`config.mk`:
```
export PLATFORM = asap7
export DESIGN_NAME = reg_file_sb
export DESIGN_NICKNAME = d
export VERILOG_FILES = /design/src/rtl/reg_file_sb.sv
export SDC_FILE = /design/constraint.sdc
export NUM_CORES = 2
export LEC_CHECK = 0
export BUFFER_PORTS_ARGS = -buffer_cell BUFx2_ASAP7_75t_R
export CORE_ASPECT_RATIO = 0.6
export CORE_MARGIN = 1.5
export CORE_UTILIZATION = 35
export CORNER = BC
export DETAILED_ROUTE_END_ITERATION = 7
export RECOVER_POWER = 100
export SYNTH_ARGS = -nofsm -noshare
export SYNTH_HDL_FRONTEND = slang
export SYNTH_SLANG_ARGS = --single-unit
```
`constraint.sdc`:
```
# times in ps, capacitances in fF
create_clock -name clock -period 7950 [get_ports clock]
set_input_delay 397.5 -clock clock [delete_from_list [all_inputs] [get_ports clock]]
set_output_delay 397.5 -clock clock [all_outputs]
set_load 5 [all_outputs]
```
`src/rtl/reg_file_sb.sv`:
```
// rtl/reg_file_sb.sv - register file with per-register busy scoreboard and write forwarding
module reg_file_sb #(
    parameter int XLEN   = 32,
    parameter int NREGS  = 32,
    parameter int NRD    = 2,
    parameter int BYPASS = 1,
    localparam int AW    = $clog2(NREGS)
) (
    input  logic                clock,
    input  logic                reset,
    input  logic                WR_EN,
    input  logic                SET,
    input  logic                RESET,
    input  logic [AW-1:0]       write_select,
    input  logic [XLEN-1:0]     data_in,
    input  logic [NRD*AW-1:0]   rd_select,
    output logic [NRD*XLEN-1:0] rd_data,
    output logic [NRD-1:0]      rd_busy,
    input  logic                alloc_valid,
    input  logic [AW-1:0]       alloc_sel,
    output logic                alloc_ready,
    output logic [AW:0]         busy_count
);

    logic [XLEN-1:0] regs [NREGS];
    logic [NREGS-1:0] busy;
    logic [NREGS-1:0] busy_next;
    logic             commit;
    logic [XLEN-1:0]  commit_val;
    logic             alloc_acc;
    logic             count_inc;
    logic             count_dec;

    // A commit is any write/clear/set aimed at a real register; reset squashes it
    // so forwarded read data is also zero while reset is held.
    assign commit = (WR_EN || RESET || SET) && (write_select != '0) && !reset;

    // Value being committed: WR_EN beats RESET beats SET.
    always_comb begin
        commit_val = '0;
        if (WR_EN) begin
            commit_val = data_in;
        end else if (RESET) begin
            commit_val = '0;
        end else begin
            commit_val = XLEN'(1);
        end
    end

    // A busy register may be re-reserved only when its producer commits this cycle.
    assign alloc_ready = (alloc_sel == '0) || !busy[alloc_sel]
                       || (commit && (write_select == alloc_sel));
    assign alloc_acc   = alloc_valid && alloc_ready && (alloc_sel != '0);

    // Next busy vector: commit clears first, a same-register allocation then re-sets.
    always_comb begin
        busy_next = busy;
        if (commit) begin
            busy_next[write_select] = 1'b0;
        end
        if (alloc_acc) begin
            busy_next[alloc_sel] = 1'b1;
        end
        busy_next[0] = 1'b0;
    end

    // Count moves only on real 0->1 and 1->0 busy transitions.
    always_comb begin
        count_inc = alloc_acc && !busy[alloc_sel];
        count_dec = commit && busy[write_select]
                  && !(alloc_acc && (alloc_sel == write_select));
    end

    // Register storage; entry 0 is only ever loaded with zero.
    always_ff @(posedge clock or posedge reset) begin
        if (reset) begin
            for (int i = 0; i < NREGS; i++) begin
                regs[i] <= '0;
            end
        end else if (commit) begin
            regs[write_select] <= commit_val;
        end
    end

    // Scoreboard state: busy bits and their population count.
    always_ff @(posedge clock or posedge reset) begin
        if (reset) begin
            busy       <= '0;
            busy_count <= '0;
        end else begin
            busy       <= busy_next;
            busy_count <= busy_count + {{AW{1'b0}}, count_inc} - {{AW{1'b0}}, count_dec};
        end
    end

    // Combinational read ports with optional forwarding of the in-flight commit.
    for (genvar i = 0; i < NRD; i++) begin : g_rd
        logic [AW-1:0] sel;
        logic          hit;
        logic          same_alloc;

        assign sel        = rd_select[i*AW +: AW];
        assign hit        = (BYPASS != 0) && commit && (write_select == sel);
        assign same_alloc = alloc_acc && (alloc_sel == sel);

        assign rd_data[i*XLEN +: XLEN] = hit ? commit_val : regs[sel];
        assign rd_busy[i]              = busy[sel] && !(hit && !same_alloc);
    end

endmodule

```
Word level (Yosys, flattened, before mapping)
Index checks and enable logic that the tools add are counted.
{"block": "word_totals", "reg_bits": 1061, "latchBits": 0, "ram_bits": 0, "rom_bits": 0, "input_bits": 58, "output_inout_bits": 73, "elab_cells": 119, "memories": 0}
{"block": "classes", "n_addsub": 2, "n_mul": 0, "n_div": 0, "order_cmp": 10, "n_eq_ne": 6, "n_shift": 0, "muxes": 27, "n_bitwise": 6, "n_reduce_logical": 34}
{"operator": "bitwise mux 1024 bit", "n": 1}
{"operator": "binary-select mux 32 bit (select 5 bit)", "n": 2}
{"operator": "2-to-1 mux 32 bit", "n": 10}
{"operator": "demux 32 bit (select 5 bit)", "n": 1}
{"operator": "AND 32 bit", "n": 1}
{"operator": "inverter 32 bit", "n": 1}
{"operator": "OR 32 bit", "n": 1}
{"operator": "equality test 5 bit", "n": 6}
{"operator": "less-than comparator 5 x 6 -> 1 bit (second input constant)", "n": 4}
{"operator": "binary-select mux 1 bit (select 5 bit)", "n": 4}
{"operator": "logical AND 1 bit", "n": 20}
{"operator": ">= comparator 6 bit (second input constant)", "n": 3}
{"operator": "inverter 5 -> 6 bit", "n": 3}
{"operator": "demux 1 bit (select 5 bit)", "n": 2}
{"operator": ">= comparator 5 x 1 -> 1 bit (second input constant)", "n": 2}
{"operator": "nonzero test 5 bit", "n": 2}
{"operator": "logical NOT 1 bit", "n": 7}
{"operator": "2-to-1 mux 1 bit", "n": 7}
{"operator": "adder 6 x 1 -> 6 bit", "n": 1}
{"operator": "less-than comparator 6 x 1 -> 1 bit (second input constant)", "n": 1}
{"operator": "subtractor 6 x 1 -> 6 bit", "n": 1}
{"operator": "logical NOT 5 bit", "n": 1}
{"operator": "logical OR 1 bit", "n": 4}

Longest topological paths before layout
{"block": "logic_depth", "ltp_word": 13, "mapped_depth": 14, "ltp_nobuf": 12}

Worst setup path before layout
Ideal clock, no wire load.
{"block": "synth_path", "path_type": "input port to output port", "startpoint": "in reset", "endpoint": "out rd_data[33]", "arrival_ps": 2886.3, "t_required_ps": 7552.5, "setup_slack_ps": 4666.2, "cell_stages": 7, "n_path_buf": 1, "path_cell_list": "INVx1 AND2x2 AND2x2 NAND2x1 BUFx2 AND3x1 AO21x1"}
{"block": "synth_between", "elab_chain_len": 4}
{"item": "from (decl)", "line_no": "10", "rtl": "input logic reset,"}
{"item": "logical NOT 1 bit (no line)"}
{"item": "logical AND 1 bit", "line_no": "36", "rtl": "assign commit = (WR_EN || RESET || SET) && (write_select != '0) && !reset;"}
{"item": "logical AND 1 bit", "line_no": "103", "rtl": "assign hit = (BYPASS != 0) && commit && (write_select == sel);"}
{"item": "2-to-1 mux 32 bit", "line_no": "106", "rtl": "assign rd_data[i*XLEN +: XLEN] = hit ? commit_val : regs[sel];"}
{"item": "to (decl)", "line_no": "17", "rtl": "output logic [NRD*XLEN-1:0] rd_data,"}
Every way passes these cells.

Worst setup path in the final report
{"block": "layout_path", "startpoint": "in rd_select[5]", "endpoint": "out rd_data[36]"}
{"block": "layout_between", "elab_chain_len": 5, "word_cells_on_any_way": 7, "classes_between": "eq/ne: 1; mux: 4; bitwise: 1; reduce/logical: 1"}
{"item": "from (decl)", "line_no": "16", "rtl": "input logic [NRD*AW-1:0] rd_select,"}
{"item": "inverter 5 -> 6 bit (not written as such)", "line_no": "106"}
{"item": "binary-select mux 32 bit (select 5 bit)", "line_no": "106"}
{"item": "2-to-1 mux 32 bit (not written as such) (2 in a row)", "line_no": "106"}
{"item": "2-to-1 mux 32 bit (*)", "line_no": "106"}
Every way passes the cells marked *; elsewhere a longest branch is shown, timed or not. The select of a mux whose other input is x is not followed.

==> results.md <==
- Min-Delay Path Depth: 1
- Clock Skews: 6.42 ps
- I/O pin total: 131
- Crit-path most repeated cell: BUFx2
- Final worst path period need: 1583 ps
- Routed vias/inst: 9.09
- DRT Wirelength: 31800 um
- Antenna fix cells: 0
- Nets: 8310
- Average size of a mapped cell: 0.126 um^2
- Post-Synthesis Cell Area: 977 um^2
- Crit path kind: in -> out
- Library cells used by synthesis: 32
- Largest net degree at the start of global routing: 136
- Critical R2R Capture: busy_count[4]$_DFF_PP0_
- Std cell rows: 151
- Die area: 0.00313 mm^2
- Drt drc: 0
- Reg-to-Reg Start: busy[11]$_DFF_PP0_
- Critical-path cell list: BUFx2, INVx1, BUFx2, BUFx2, OA211x2, OR3x1, OA211x2, OR3x1, AND3x1, AO21x1, BUFx2
- Layout Cells excl Fill: 8745
- Ys flop type: DFFASRHQNx1
- Clock Sinks: 1029
- Grt total ovfl: 0
- Top-count cell post-synth: AO21x1
- Clk Latency, worst-skew pair: 84 ps
- Failing checks: capacitance limit, slew limit
- Slew Viols, Final: 713
- Total CTS buffers: 51
- Setup Fix Bufs, Post-CTS: 0
- Seq pwr share: 42.3%
- Worst Path Required: 7553 ps
- Power share of the combinational group: 33.0%
- R2R cell count: 12
- Worst hold margin: 39.6 ps
- Clock Path Buffers: 3
- Sw Pwr: 0.232 mW
- Tcrit/Tclk final: 19.9%
- Final Hold Viols: 0
- M2 wire length: 11600 um
- First-pass GRT wire length: 44000 um
- Max Freq: 632 MHz
- Yosys reg bits: 1029
- DP Cell Count: 8649
- Depth of the CTS H-tree: 2
- Post-Route Setup TNS: 0 ps
- Final setup viols: 0
- TritonCTS clock tree: built
- Share of async-settable or async-resettable flops after synthesis: 100%
- RSZ-0062 raised after global routing: no
- Routed wl M4: 4840 um
- Maximum vdd drop: 281 uV
- Crit-path max FO: 78
- Top cells by area, synth: DFFASRHQNx1, AO21x1, OA211x2
- Antenna Nets Post-Route: 0
- Gr usage total: 11.6%
- Initial DRC Count: 3036
- Detailed Place HPWL: 18200 um
- Leakage power: 509 nW
- Hold_sp: busy[8]$_DFF_PP0_
- Internal power: 0.473 mW
- Initial core utilization: 35.1%
- DP Area: 997 um^2
- Ratio of cells with drive above 1 in the final layout: 17.3%
- Worst EP arrival: 1185 ps
- DR WL/cell: 3.64 um
- Crit path max-delay cell type: INVx1
- Power share of the clock group: 24.7%
- DR pass1 iterations: 6
- Core area: 0.00278 mm^2
- HP Class: reg -> reg
- # port buffers: 130
- Reg-to-reg setup timing slack: 7593 ps
- # Max-Cap Violations: 9
- PostCTS Resize Cnt: 0
- CTS clk-pin slew, worst paths: 16 ps
- Worst path top cell family by delay: buffers and inverters
- Horiz. Die Dim: 71.2 um
- Startpoint types: primary input
- DIE HEIGHT: 43.9 um
- Actual slew at the worst max-slew pin: 422 ps
- Outcome: complete, but fails checks
- Cell Pwr Density: 689 mW/mm^2
- Layout area overhead: 4.84%
- M3 WL: 14600 um
- Slew margin rel.: -31.7%
- Final Wtd Congestion: 0.583
- Synth cell count leaders: AO21x1, NOR2x1, DFFASRHQNx1
- Sw Ratio: 32.9%
- Clk root buf: BUFx16f
- Post-route cell area: 0.00102 mm^2
- Post-Synthesis Cells: 7720
- Synth warnings: 1
- Max incr delay on CP: 173 ps
- Worst path buffer plus inverter count: 5
- Hold-fix buffers, CTS: 0
- Routed via count: 79.5k
- Leading area contributor after synthesis: DFFASRHQNx1
- Vias in the first global route: 64.4k
- Hold EP: busy[8]$_DFF_PP0_
- Sequential fraction of the synthesis area: 39.9%
- Synth top area share: 39.9%
- Crit. End Element: output port
worst max-delay path by stage:
stage	endpoint	slack [ps]	cells past startpoint	from
finish	rd_data[36]	6367	11	rd_select[5]
global route	rd_data[36]	6357	11	rd_select[5]
CTS	rd_data[36]	6653	10	rd_select[5]
detailed placement	rd_data[36]	6654	10	rd_select[5]
global placement	rd_data[36]	6656	10	rd_select[5]
floorplan	rd_data[33]	4666	7	reset
sequential cells by signal, summed over array words and instances, names as in the netlist:
name / flops
busy: 31
busy_count: 6
regs: 992
layout by cell type (no fill, tap or decap):
master,instances
DFFASRHQNx1,1029
XNOR2x2,25
BUFx3,33
AND4x2,1
NAND2x1,808
BUFx8,11
AND5x1,6
OA33x2,1
XOR2x2,6
AO221x1,67
OA211x2,936
INVx2,4
AND2x2,91
INVx1,576
AND3x1,162
AO21x1,1517
FAx1,1
AND4x1,12
AO32x1,7
BUFx16f,8
AND3x2,1
BUFx2,190
OR5x1,3
OAI21x1,1
BUFx12,9
INVx3,6
XNOR2x1,1
OA31x2,2
NOR2x1,1198
TIEHIx1,1029
OR2x2,5
OR3x1,410
INVx4,3
OR4x1,9
BUFx24,48
BUFx6f,20
INVx5,6
OA21x2,32
OAI22x1,16
per-stage QoR:
stage	util [%]	total power [mW]	worst slack, ps
floorplan	-	0.520	4666
global placement	35.9	0.526	6656
detailed placement	35.9	0.529	6654
CTS	36.9	0.701	6653
global route	36.8	0.723	6357
finish	36.8	0.705	6367
power groups by stage:
| stage | clock network [mW] | logic [mW] | registers, mW |
|---|---|---|---|
| 2_1_floorplan | 0 | 0.205 | 0.315 |
| 4_1_cts | 0.175 | 0.229 | 0.298 |
| 6_report | 0.174 | 0.232 | 0.298 |
| 3_5_place_dp | 0 | 0.228 | 0.301 |
| 3_3_place_gp | 0 | 0.225 | 0.301 |
| 5_1_grt | 0.181 | 0.242 | 0.301 |
per-layer routing:
layer	up-vias	part of all wire [%]	GRT usage (%)
M2	45200	36	29.3
M5	12	2.5	1.83
M7	-	0	0
M3	7495	46	22.4
M6	2	0.025	0
M4	551	15	3.54
M1	26200	-	-
cells by family after synthesis:
family | count (synthesis) | share of synthesized area [%]
and+or+nand+nor | 2706 | 24.3
AOI/OAI and AO/OA | 2579 | 26.5
buffers and inverters | 1372 | 8.70
DFF | 1029 | 39.9
xor gates and xnor gates | 32 | 0.527
adders and majority gates | 1 | 0.0209
other | 1 | 0.00448
cell type report:
| class | instances | area, um^2 |
|---|---|---|
| Fill cell | 13200 | 1750 |
| Multi-Input combinational cell | 5318 | 501 |
| Sequential cell | 1029 | 390 |
| Tie cell | 1029 | 45.0 |
| Clock buffer | 79 | 26.9 |
| Inverter | 582 | 25.6 |
| Timing Repair Buffer | 240 | 20.4 |
| Tap cell | 455 | 13.3 |
| Clock inverter | 13 | 1.17 |
(Power assumes the default switching activity.)
